**src/rtl/bsg_host_mmio.sv**
```systemverilog
// ---------------------------------------------------------------------------
// bsg_host_mmio
//
// Host-side memory-mapped I/O endpoint for a multi-core test harness.
// Cores issue commands into three small address windows (bits [addr_width_p-1:12]):
//   0x03000  hprint : print data[7:0] as a hex byte
//   0x03001  cprint : print data[7:0] as a character
//   0x03002  finish : mark the core finished; data[0] = 0 pass, 1 fail
// The core index comes from addr[3 +: clog2(num_core_p)].
// All other addresses are unmapped. They are acknowledged and answered, but
// they have no side effect.
//
// Every accepted command produces exactly one response through a one-entry
// buffer. The response carries the command's hdr and addr, and its data is
// always zero. While the buffer holds a response, no new command is accepted.
//
// Ports
//   clk_i, reset_n_i            clock, asynchronous active-low reset
//   mem_cmd_v_i/_addr_i/_data_i/_hdr_i, mem_cmd_yumi_o   command channel
//   mem_resp_v_o, mem_resp_ready_i,
//   mem_resp_addr_o/_hdr_o/_data_o                         response channel
//   program_finish_o   per-core sticky finish flags
//   all_finished_o     AND of program_finish_o, one register stage later
//   pass_o, fail_o     sticky pass / fail indications
//   print_v_o, print_core_o, print_data_o, print_char_o   print event
//
// Optional: define BSG_HOST_MMIO_DISPLAY_EN to have simulation print each
// accepted print or finish command, plus a final "All cores finished!".
// ---------------------------------------------------------------------------
module bsg_host_mmio #(
    parameter int num_core_p   = 1,
    parameter int addr_width_p = 40,
    parameter int data_width_p = 64,
    parameter int hdr_width_p  = 16,
    localparam int core_w_lp   = (num_core_p > 1) ? $clog2(num_core_p) : 1
) (
    input  logic                    clk_i,
    input  logic                    reset_n_i,

    input  logic                    mem_cmd_v_i,
    input  logic [addr_width_p-1:0] mem_cmd_addr_i,
    input  logic [data_width_p-1:0] mem_cmd_data_i,
    input  logic [hdr_width_p-1:0]  mem_cmd_hdr_i,
    output logic                    mem_cmd_yumi_o,

    output logic                    mem_resp_v_o,
    input  logic                    mem_resp_ready_i,
    output logic [addr_width_p-1:0] mem_resp_addr_o,
    output logic [hdr_width_p-1:0]  mem_resp_hdr_o,
    output logic [data_width_p-1:0] mem_resp_data_o,

    output logic [num_core_p-1:0]   program_finish_o,
    output logic                    all_finished_o,
    output logic                    pass_o,
    output logic                    fail_o,

    output logic                    print_v_o,
    output logic [core_w_lp-1:0]    print_core_o,
    output logic [7:0]              print_data_o,
    output logic                    print_char_o
);

    localparam int region_w_lp = addr_width_p - 12;
    localparam logic [region_w_lp-1:0] hprint_region_lp = region_w_lp'(32'h03000);
    localparam logic [region_w_lp-1:0] cprint_region_lp = region_w_lp'(32'h03001);
    localparam logic [region_w_lp-1:0] finish_region_lp = region_w_lp'(32'h03002);

    // ---------------- command decode ----------------
    logic [region_w_lp-1:0] region;
    logic [core_w_lp-1:0]   core_idx;
    logic                   core_valid;
    logic                   cmd_accept;
    logic                   hprint_v, cprint_v, finish_v;
    logic [num_core_p-1:0]  finish_hit;

    logic                    full_q, full_d;
    logic [addr_width_p-1:0] resp_addr_q, resp_addr_d;
    logic [hdr_width_p-1:0]  resp_hdr_q, resp_hdr_d;
    logic [num_core_p-1:0]   finish_q, finish_d;
    logic                    all_finished_q, all_finished_d;
    logic                    pass_q, pass_d;
    logic                    fail_q, fail_d;

    assign region = mem_cmd_addr_i[addr_width_p-1:12];

    // With a single core there are no index bits, so the index is always 0.
    generate
        if (num_core_p > 1) begin : g_multi_core
            assign core_idx = mem_cmd_addr_i[3 +: core_w_lp];
        end else begin : g_single_core
            assign core_idx = '0;
        end
    endgenerate

    // When num_core_p is not a power of two, an index past the last core
    // selects no core.
    assign core_valid = (int'(core_idx) < num_core_p);

    // Reset is included here so that the handshake stays quiet while reset
    // is held, even if the upstream side is already presenting a command.
    assign mem_cmd_yumi_o = mem_cmd_v_i & ~full_q & reset_n_i;
    assign cmd_accept     = mem_cmd_v_i & mem_cmd_yumi_o;

    assign hprint_v = cmd_accept & (region == hprint_region_lp);
    assign cprint_v = cmd_accept & (region == cprint_region_lp);
    assign finish_v = cmd_accept & (region == finish_region_lp);

    generate
        for (genvar gi = 0; gi < num_core_p; gi++) begin : g_finish_hit
            assign finish_hit[gi] = finish_v & core_valid
                                  & (core_idx == core_w_lp'(gi));
        end
    endgenerate

    // ---------------- next state ----------------
    always_comb begin
        full_d         = full_q;
        resp_addr_d    = resp_addr_q;
        resp_hdr_d     = resp_hdr_q;
        finish_d       = finish_q | finish_hit;
        all_finished_d = &finish_q;
        pass_d         = pass_q;
        fail_d         = fail_q;

        // Accept only happens while empty, and drain only happens while full,
        // so the two branches can never fire together.
        if (cmd_accept) begin
            full_d      = 1'b1;
            resp_addr_d = mem_cmd_addr_i;
            resp_hdr_d  = mem_cmd_hdr_i;
        end else if (mem_resp_v_o) begin
            full_d = 1'b0;
        end

        if (finish_v && core_valid) begin
            if (mem_cmd_data_i[0]) fail_d = 1'b1;
            else                   pass_d = 1'b1;
        end
    end

    always_ff @(posedge clk_i or negedge reset_n_i) begin
        if (!reset_n_i) begin
            full_q         <= 1'b0;
            resp_addr_q    <= '0;
            resp_hdr_q     <= '0;
            finish_q       <= '0;
            all_finished_q <= 1'b0;
            pass_q         <= 1'b0;
            fail_q         <= 1'b0;
        end else begin
            full_q         <= full_d;
            resp_addr_q    <= resp_addr_d;
            resp_hdr_q     <= resp_hdr_d;
            finish_q       <= finish_d;
            all_finished_q <= all_finished_d;
            pass_q         <= pass_d;
            fail_q         <= fail_d;
        end
    end

    // ---------------- outputs ----------------
    assign mem_resp_v_o    = full_q & mem_resp_ready_i;
    assign mem_resp_addr_o = resp_addr_q;
    assign mem_resp_hdr_o  = resp_hdr_q;
    assign mem_resp_data_o = '0;

    assign program_finish_o = finish_q;
    assign all_finished_o   = all_finished_q;
    assign pass_o           = pass_q;
    assign fail_o           = fail_q;

    assign print_v_o    = (hprint_v | cprint_v) & core_valid;
    assign print_core_o = core_idx;
    assign print_data_o = mem_cmd_data_i[7:0];
    assign print_char_o = cprint_v;

    // Only the decoded fields are used. This reduction collects the remaining
    // bits so they do not show up as dangling inputs.
    logic unused_cmd_bits;
    assign unused_cmd_bits = ^{mem_cmd_addr_i, mem_cmd_data_i};

`ifdef BSG_HOST_MMIO_DISPLAY_EN
    always @(posedge clk_i) begin
        if (reset_n_i) begin
            if (hprint_v && core_valid)
                $display("[CORE%0d PRT] %x", core_idx, mem_cmd_data_i[7:0]);
            if (cprint_v && core_valid)
                $display("[CORE%0d PRT] %c", core_idx, mem_cmd_data_i[7:0]);
            if (finish_v && core_valid)
                $display("[CORE%0d FSH] %s", core_idx,
                         mem_cmd_data_i[0] ? "FAIL" : "PASS");
            // The finish flags are sticky, so this edge occurs only once per reset.
            if (all_finished_d && !all_finished_q)
                $display("All cores finished!");
        end
    end
`endif

endmodule

```
**config.mk**
```make
export PLATFORM = asap7
export DESIGN_NAME = bsg_host_mmio
export DESIGN_NICKNAME = d
export VERILOG_FILES = /design/src/rtl/bsg_host_mmio.sv
export SDC_FILE = /design/constraint.sdc
export NUM_CORES = 1
export LEC_CHECK = 0
export BUFFER_PORTS_ARGS = -buffer_cell BUFx4_ASAP7_75t_R
export CORE_ASPECT_RATIO = 1.1
export CORE_UTILIZATION = 46
export CORNER = TC
export CTS_CLUSTER_SIZE = 40
export DETAILED_ROUTE_END_ITERATION = 10
export GPL_ROUTABILITY_DRIVEN = 0
export PLACE_DENSITY_LB_ADDON = 0.15
export SLEW_MARGIN = 20
export SYNTH_ARGS = -nofsm -noshare
export SYNTH_HDL_FRONTEND = slang
export SYNTH_SLANG_ARGS = --single-unit
```
**constraint.sdc**
```tcl
# times in ps, capacitances in fF
create_clock -name clk_i -period 340 [get_ports clk_i]
set_input_delay 51 -clock clk_i [delete_from_list [all_inputs] [get_ports clk_i]]
set_output_delay 51 -clock clk_i [all_outputs]
set_load 2 [all_outputs]
```
# Yosys cells after proc, flatten, opt, wreduce, memory -nomap -nowiden
# Index checks and enable logic that the tools add are counted.
op_classes:
  n_addsub: 0
  n_mul: 0
  div: 0
  magnitude_cmp: 0
  eq_ne: 3
  n_shift: 0
  n_mux: 2
  bitwise_logic: 11
  n_reduce_logical: 3
op_table:
  columns: ["operator", "count"]
  rows:
  - ["28-bit by 14-bit equality test with 1-bit output, second input constant", 3]
  - ["1-bit bitwise AND", 7]
  - ["2-bit AND reduction", 2]
  - ["1-bit 2-to-1 mux", 2]
  - ["1-bit NOT", 2]
  - ["1-bit OR", 2]
  - ["2-bit nonzero test", 1]
totals:
  regBits: 61
  latch_bits: 0
  mem_bits_rw: 0
  romBits: 0
  in_bits: 124
  output_inout_bits: 137
  memories: 0

# Depth between registers and ports, before layout
# Gate-level depths: netlist of run 1.
depth:
  depth_word: 6
  ltp_mapped: 6
  ltp_nobuf: 4

# Worst setup path after synthesis of run 1
# No wires, ideal clock.
synth_timing:
  path_type: "register to output"
  start: "register full_q"
  end: "output print_char_o"
  arrival_time_ps: 207.9
  required_ps: 289.0
  setup_slack_ps: 81.1
  stages_incl_launch_ff: 5
  path_buffers: 0
  path_cell_list: "DFFASRHQNx1 -> NAND3x1 -> OR5x1 -> OR5x1 -> NOR2x1"
synth_between:
  elab_chain_len: 5
synth_rtl:
  columns: ["element", "line", "source"]
  rows:
  - ["start, declared", "76", "logic full_q, full_d;"]
  - ["start signal, assigned", "151", "full_q <= full_d;"]
  - ["1-bit NOT", "101", "assign mem_cmd_yumi_o = mem_cmd_v_i & ~full_q & reset_n_i;"]
  - ["1-bit bitwise AND (2 in a row)", "101", null]
  - ["1-bit bitwise AND", "102", "assign cmd_accept = mem_cmd_v_i & mem_cmd_yumi_o;"]
  - ["1-bit bitwise AND", "105", "assign cprint_v = cmd_accept & (region == cprint_region_lp);"]
  - ["end, declared", "60", "output logic print_char_o"]
# No other way between the ends.

# Final worst setup path of run 1
# Ends and elaborated chain as after synthesis.

==> results of run 1 <==
## cells in the final DEF (no fill, tap or decap), types with 2 or more instances in the layout
master,count
OR2x2,3
TIELOx1,65
OR5x1,4
OAI21x1,3
BUFx3,5
NAND2x1,2
DFFASRHQNx1,61
AO21x1,54
INVx1,66
BUFx2,13
BUFx4,123
BUFx10,3
OA21x2,2
AND2x2,55
OR4x1,4
BUFx4f,2
TIEHIx1,61
## layout make-up
class	instances	area [sq um]
Fill cell	552	32.4
Multi-Input combinational cell	130	11.7
Tie cell	126	5.51
Clock buffer	14	1.41
Tap cell	74	2.16
Sequential cell	61	23.1
Inverter	67	2.95
Timing Repair Buffer	133	13.5
## per-layer routing
metal,track usage (%),up-vias,share of wire (%),wire (um)
M7,0,-,0,0
M6,0,0,0,0
M5,6.65,0,12,118
M4,5.12,125,14,133
M3,15.3,235,42,416
M2,17.1,1618,32,315
M1,-,1203,-,-
## critical path: stages (launching register included)
cell and delay (ps):
DFFASRHQNx1 69, NAND3x1 16, OR5x1 45, OR5x1 55, NOR2x1 16, BUFx4f 20
## synthesized netlist by cell type
library cell and count:
OR2x2 3, NOR2x1 1, TIELOx1 1, DFFASRHQNx1 61
NAND2x1 2, AND2x2 55, OR5x1 4, INVx1 67
BUFx2 85, OAI21x1 3, OR3x1 1, OA21x2 2
TIEHIx1 1, NAND3x1 1, OR4x1 4, AO21x1 54
## registers in the layout, indices dropped and copies added, names as in the netlist
signal and cells:
all_finished_o 1, fail_o 1, full_q 1, mem_resp_addr_o 40
mem_resp_hdr_o 16, pass_o 1, program_finish_o 1
## metrics by stage
step	util [%]	setup slack [ps]	std cells	instance area [sq um]	power [mW]
6_report	65.1	7.15	605	60.4	0.584
5_1_grt	65.1	-9.76	605	60.4	0.608
4_1_cts	65.1	2.49	605	60.4	0.588
3_5_place_dp	63.2	29.4	587	58.6	0.451
3_3_place_gp	63.2	29.8	587	58.6	0.449
2_1_floorplan	-	81.1	469	49.5	0.364
## timing repair
item / 4_1_cts / 5_1_grt
gates resized for setup: 0 / 2
pin swaps: 2 / 4
hold buffers: 2 / 0
setup buffers: 2 / 0
endpoints found under the setup margin: 2 / 2
hold endpoints to repair: 2 / 0
## where the power goes
group,switching (mW),internal (mW)
Combinational,0.100,0.111
Sequential,0.0113,0.223
Clock,0.0698,0.0688
Total,0.181,0.403
## logic make-up (layout without fill, tap and decap cells)
logic type             after synthesis  after routing  share of synthesized area [%]
and+or+nand+nor                     71             71                           14.7
DFF                                 61             61                           52.5
other                                2            126                          0.198
buffers and inverters              152            214                           20.7
AOI/OAI and AO/OA                   59             59                           12.0
## worst paths after layout
path	startpoint	to	slack [ps]	depth (start not counted)
max in group asynchronous	reset_n_i	mem_resp_addr_o[23]$_DFFE_PN0P_	249	2
min in group asynchronous	reset_n_i	mem_resp_addr_o[3]$_DFFE_PN0P_	42	2
min reg2reg	pass_o$_DFFE_PN0P_	pass_o$_DFFE_PN0P_	54	1
max	full_q$_DFFE_PN0P_	print_char_o	7	5
max reg2reg	full_q$_DFFE_PN0P_	mem_resp_hdr_o[0]$_DFFE_PN0P_	69	5
min	mem_cmd_data_i[0]	pass_o$_DFFE_PN0P_	17	3
==> results by group, run 1 <==
Status
  – Status: finished clean

Floorplanning
  – Die ar.: ~140 sq um
  – I/O pin cnt: 261
  – Starting density of the core: 47.5%
  – Die W: 11.3 um
  – Core box area: a little over 90 sq um
  – Num rows: 37
  – Die Y: 12.3 um

Clocking
  – Deepest clock path buffer count: 2
  – Clk slew on worst S/H paths: around 30 ps
  – Worst-Skew Late Latency: just under 60 ps
  – CTS tree: built
  – # clock sinks: about 60
  – Number of CTS-inserted buffers: 9
  – CTS root buf: BUFx2
  – H-tree levels: 3

STA
  – Fin Setup TNS: 0 ps
  – RSZ-0062 raised after global routing: yes
  – Slew Viols, Final: 0
  – Max-slew headroom: about two fifths
  – Hold_ws: 16.7 ps
  – Final cycle utilization of the critical path: 97.9%
  – Fin crit period: ~330 ps
  – Max Clk Rate: about 3000 MHz
  – Endpoints failing setup: 0
  – Worst clock skew: a little under 5 ps
  – Final Hold Fails: 0
  – Slew @ Worst Pin: ~190 ps

Route
  – Antenna viol nets, final: 0
  – DRC viols: 0
  – Avg WL per Cell: roughly 1.6 um
  – Routed wire length: ~980 um
  – DR vias/cell: roughly 5.3
  – Drt first-iter violations: 97
  – Vias: 3,181
  – DRT Pass-1 Iters: 3

Synthesis
  – Seq cells post-synth: between 60 and 70
  – Seq/Total Area, Yosys: a little over half
  – Synth area leaders: DFFASRHQNx1, BUFx2, AND2x2, AO21x1, INVx1
  – Cells after synthesis: 345
  – Yosys top cell by area: DFFASRHQNx1
  – Post-Syn Area: 44.1 sq um
  – Ys Warns: 1
  – Mean area per synthesized cell: ~0.13 sq um
  – Post-synth top area share: a little over half
  – Post-synthesis cell type count: 16

Setup path
  – Critical Path End Type: output pin
  – Startpoint types: flop
  – Crit Path Class: reg2out
  – Crit path arrival time: between 200 and 300 ps
  – CP required: 289 ps
  – Critical-path maximum fanout: 2

Finish
  – Nets: 652
  – Area Overhead vs Synth: 37.1%
  – # diodes: 0
  – Share of cells above drive strength 1: about two fifths

Place
  – Estimated wirelength of the detail-placed design: ~780 um
  – Port buffer count: 125

Hold path
  – Worst min path class: in2reg

Power
  – Pwr dens: 9680 mW/mm^2
  – Leak: ~44 nW
  – Worst VDD drop: 2.78 mV

Global route
  – Vias in the first global route: ~3,300
  – Remaining Overflow, GRT: 0
  – Largest net degree at the start of global routing: slightly above 60
  – First-pass GRT wire length: 1.52 mm
  – GRT Util Overall: 8.77%

Flow run
  – Max cap viols: 0
(Power assumes the default switching activity.)
==> run 2, diff against run 1 <==
ABC_AREA = 1   (was default)
CORE_UTILIZATION = 35   (was 46)
==> results by group, run 2 <==
Status
  – Status: finished clean

Finish
  – Most common cell after layout, fill and taps aside: BUFx4
  – Largest register FFs: 40
  – Final core utilization: approximately half
  – Post-route non-filler standard cell count: approximately 640
  – Area Overhead vs Synth: 34.9%
  – Share of cells above drive strength 1: around 27%
  – Nets: between 600 and 700
  – Highest-count cells in the layout ignoring fill and taps: BUFx4, NOR2x1, INVx1
  – # diodes: 0

Power
  – Worst VDD drop: between 4 and 5 mV
  – Total Power: approximately 1.0 mW
  – Leak: 41.2 nW
  – Pwr dens: between 15,000 and 20,000 mW/mm^2

Floorplanning
  – Die Y: approximately 14 um
  – Starting density of the core: 35.8%
  – Die ar.: between 150 and 200 sq um
  – Core box area: 130 sq um
  – Num rows: 44
  – Die W: 13.0 um
  – I/O pin cnt: about 260

STA
  – Fin crit period: a little over 300 ps
  – Final cycle utilization of the critical path: about 90%
  – Max Clk Rate: about 3300 MHz
  – Slew @ Worst Pin: around 190 ps
  – Endpoints failing setup: 0
  – Fin Setup TNS: 0 ps
  – RSZ-0062 raised after global routing: no
  – Slew Viols, Final: 0
  – Worst clock skew: ~4.5 ps
  – Final Hold Fails: 0
  – Max-slew headroom: between 40% and 50%

Synthesis
  – Post-Syn Area: 46.4 sq um
  – Post-synth top area share: about half
  – Most common library cells after synthesis: BUFx2, NOR2x1, INVx1
  – Seq cells post-synth: between 60 and 70
  – Yosys top cell by area: DFFASRHQNx1
  – Ys Warns: 1
  – Synth area leaders: DFFASRHQNx1, NOR2x1, BUFx2, AO21x1, INVx1
  – Post-synthesis cell type count: 17
  – Ys flop type: DFFASRHQNx1
  – Mean area per synthesized cell: approximately 0.13 sq um
  – Seq/Total Area, Yosys: roughly half
  – Cells after synthesis: between 300 and 400
  – Most numerous cell in the Yosys netlist: BUFx2
  – Post-synth ARST share: between 90% and 100%

Setup path
  – Critical Path End Type: output pin
  – Crit Path Class: reg2out
  – CP required: around 290 ps
  – Critical-path maximum fanout: 3
  – Startpoint types: flop
  – Crit path arrival time: between 200 and 300 ps

Hold path
  – Worst min path class: in2reg

Clocking
  – Number of CTS-inserted buffers: 9
  – H-tree levels: 3
  – # clock sinks: 61
  – Hold buffers post-CTS: 0
  – Deepest clock path buffer count: 2
  – CTS root buf: BUFx4
  – Post-cts resize count: 0
  – Worst-Skew Late Latency: 62 ps
  – Clk slew on worst S/H paths: ~22 ps
  – CTS tree: built
  – Post-CTS setup buffers: 0

Route
  – Antenna viol nets, final: 0
  – Routed M2 length: approximately 340 um
  – Routed wire length: 962 um
  – Vias: 3,217
  – WL M3: just under 400 um
  – Drt first-iter violations: 67
  – Avg WL per Cell: 1.50 um
  – DRT Pass-1 Iters: 2
  – DRC viols: 0
  – M4 WL: between 100 and 150 um
  – DR vias/cell: roughly 5

Global route
  – Vias in the first global route: approximately 3,200
  – GRT Util Overall: under 10%
  – Largest net degree at the start of global routing: 62
  – Remaining Overflow, GRT: 0
  – First-pass GRT wire length: between 1.5 and 2 mm

Place
  – Port buffer count: about 130
  – Estimated wirelength of the detail-placed design: between 700 and 800 um
  – Cell count after placement: approximately 630

Flow run
  – Max cap viols: 0
-- run 2: layer usage --
metal,share of wire [%],global-route usage (%)
M5,11,4.13
M2,35,13.0
M3,41,11.5
M6,0,0.0718
M7,0,0
M4,13,4.66
-- run 2: cell families (layout without fill, tap and decap cells) --
logic type | after synthesis | after routing | synth area share (%)
and+or+nand+nor | 92 | 92 | 17.7
buffers and inverters | 156 | 216 | 20.9
DFF | 61 | 61 | 49.9
other | 2 | 126 | 0.189
AOI/OAI and AO/OA | 59 | 59 | 11.3
-- run 2: area by class of cell --
type	count	area (sq um)
fillers	733	67.0
flip-flops and latches	61	23.1
multi-input cells	151	13.5
repair buffers	130	13.3
tie cells	126	5.51
inverters	70	3.06
well taps	88	2.57
clock buffers	13	1.34
clock inverters	3	0.233
-- run 2: critical path: stages, from the launching register on --
cell         delay, ps
DFFASRHQNx1         71
AND3x1              36
AND3x1              29
AND4x1              29
BUFx4               26
-- run 2: final timing paths --
path	from	endpoint	slack [ps]	cells past startpoint
setup reg to reg	full_q$_DFFE_PN0P_	mem_resp_addr_o[14]$_DFFE_PN0P_	81	5
max in group asynchronous	reset_n_i	mem_resp_addr_o[3]$_DFFE_PN0P_	254	2
setup / recovery	full_q$_DFFE_PN0P_	print_char_o	34	4
hold reg to reg	fail_o$_DFFE_PN0P_	fail_o$_DFFE_PN0P_	55	1
hold / removal	mem_cmd_data_i[0]	pass_o$_DFFE_PN0P_	4	2
min in group asynchronous	reset_n_i	full_q$_DFFE_PN0P_	40	2
-- run 2: through the flow --
stage	setup WS, ps	area [sq um]	hold WS, ps
after floorplan	89.7	51.8	29.8
after detailed placement	83.2	61.0	56.3
after global placement	86.2	61.0	55.4
after global routing	21.8	62.6	0.308
after CTS	30.1	62.6	3.16
final	33.8	62.6	4.29
-- run 2: power by group --
| part | switching [mW] | internal, mW |
|---|---|---|
| registers | 0.0697 | 0.339 |
| clock network | 0.0770 | 0.0719 |
| logic | 0.209 | 0.269 |
| total | 0.355 | 0.680 |
==> run 3, diff against run 2 <==
ABC_AREA = default   (was 1)
CORE_MARGIN = 1   (was default)
MAX_ROUTING_LAYER = M5   (was default)
==> results by group, run 3 (same netlist as run 1, synthesis figures left out) <==
Floorplanning
  – Core box area: around 120 sq um
  – Die W: around 13 um
  – Die ar.: approximately 170 sq um
  – Num rows: 43
  – I/O pin cnt: approximately 260
  – Die Y: approximately 14 um
  – Starting density of the core: a little over a third

STA
  – Final Hold Fails: 0
  – Max-slew headroom: about 43%
  – Fin Setup TNS: 0 ps
  – Slew Viols, Final: 0
  – Fin crit period: ~330 ps
  – Max Clk Rate: between 3000 and 4000 MHz
  – RSZ-0062 raised after global routing: yes
  – Endpoints failing setup: 0
  – Slew @ Worst Pin: between 150 and 200 ps
  – Final cycle utilization of the critical path: between 90% and 100%
  – Worst clock skew: 3.59 ps

Clocking
  – Clk slew on worst S/H paths: ~21 ps
  – Worst-Skew Late Latency: ~60 ps
  – Deepest clock path buffer count: 2
  – # clock sinks: 61
  – CTS root buf: BUFx4
  – CTS tree: built
  – Number of CTS-inserted buffers: 9
  – H-tree levels: 3

Flow run
  – Max cap viols: 0

Setup path
  – Worst R2R End: mem_resp_hdr_o[0]$_DFFE_PN0P_
  – Worst-case reg-to-reg path depth: 5
  – CP Capture Point: print_char_o
  – CP required: 289 ps
  – Crit path arrival time: around 280 ps
  – Startpoint types: flop
  – Critical-path maximum fanout: 2
  – Setup crit start: full_q$_DFFE_PN0P_
  – R2R setup slack: ~67 ps
  – Critical Path End Type: output pin
  – Crit Path Class: reg2out
  – Reg2reg start: full_q$_DFFE_PN0P_

Finish
  – Share of cells above drive strength 1: 39.3%
  – Nets: ~650
  – FF/Latch Area: 23.1 sq um
  – # diodes: 0
  – Fillers: about 720
  – Largest register FFs: 40
  – Highest-count cells in the layout ignoring fill and taps: BUFx4, INVx1, TIELOx1
  – Most common cell after layout, fill and taps aside: BUFx4
  – Post-route non-filler standard cell count: about 600
  – Final core utilization: roughly half
  – Area occupied by multi-input gates: between 10 and 15 sq um
  – Area Overhead vs Synth: 39.1%

Route
  – Avg WL per Cell: between 1.5 and 2 um
  – Antenna viol nets, final: 0
  – DRC viols: 0
  – Drt first-iter violations: 68
  – DR vias/cell: 5.23
  – DRT Pass-1 Iters: 4
  – Vias: 3,235
  – Routed wire length: roughly 1 mm

Place
  – Cell count after placement: 600
  – Estimated wirelength of the detail-placed design: between 700 and 800 um
  – Port buffer count: 125

Global route
  – Remaining Overflow, GRT: 0
  – Largest net degree at the start of global routing: 62
  – Vias in the first global route: ~3,300
  – GRT Util Overall: roughly a tenth
  – First-pass GRT wire length: roughly 1.6 mm

Power
  – Pwr dens: between 10,000 and 15,000 mW/mm^2
  – Total Power: between 0.6 and 0.7 mW
  – Worst VDD drop: 5.02 mV
  – Leak: approximately 45 nW

Status
  – Status: finished clean

Hold path
  – Worst min path class: in2reg
run 3: how the worst min path moves through the flow:
stage / from / endpoint / slack [ps] / depth (start not counted)
final: mem_cmd_data_i[0] / pass_o$_DFFE_PN0P_ / 5 / 2
after global routing: mem_cmd_data_i[0] / pass_o$_DFFE_PN0P_ / 2 / 2
after CTS: mem_resp_ready_i / full_q$_DFFE_PN0P_ / 0.8 / 2
after detailed placement: fail_o$_DFFE_PN0P_ / fail_o$_DFFE_PN0P_ / 56 / 1
after global placement: pass_o$_DFFE_PN0P_ / pass_o$_DFFE_PN0P_ / 56 / 1
after floorplan: reset_n_i / all_finished_o$_DFF_PN0_ / 30 / 0
run 3: metrics by stage:
step                instance area (sq um)  hold WS (ps)  setup WS, ps
floorplan                            49.5          29.8          81.1
global placement                     59.1          55.5          29.7
detailed placement                   59.1          55.6          29.9
CTS                                  61.2         0.837          2.54
global route                         61.3          1.91         -3.63
finish                               61.3          5.24          10.2
run 3: report_power, final:
| part | total [mW] | internal [mW] | switching, mW |
|---|---|---|---|
| combinational | 0.211 | 0.111 | 0.100 |
| clock | 0.186 | 0.110 | 0.0760 |
| sequential | 0.235 | 0.224 | 0.0110 |
| total | 0.632 | 0.445 | 0.187 |
run 3: repair_timing:
item                                    CTS  global route
endpoints found under the hold margin     0             1
endpoints found under the setup margin    2             2
setup buffers                             1             0
gates resized for setup                   0             2
pin swaps                                 2             3
hold buffers                              0             1
run 3: layout make-up:
type	count	share of cell area, %
tie cells	126	8.99
clock inverters	1	0.119
repair buffers	132	21.9
flip-flops and latches	61	37.7
well taps	86	4.09
clock buffers	15	3.23
multi-input cells	130	19.1
inverters	67	4.80
run 3: routing by layer:
layer,up-vias,wire length (um),GRT usage [%]
M1,1203,-,-
M2,1639,374,14.7
M3,251,436,12.9
M4,142,92,2.96
M5,0,119,5.44
M6,0,0,-
M7,-,0,-
run 3: critical path, stage by stage (launching register included):
cell and delay (ps):
DFFASRHQNx1 66, NAND3x1 18, OR5x1 45, OR5x1 53, NOR2x1 15, BUFx4f 20
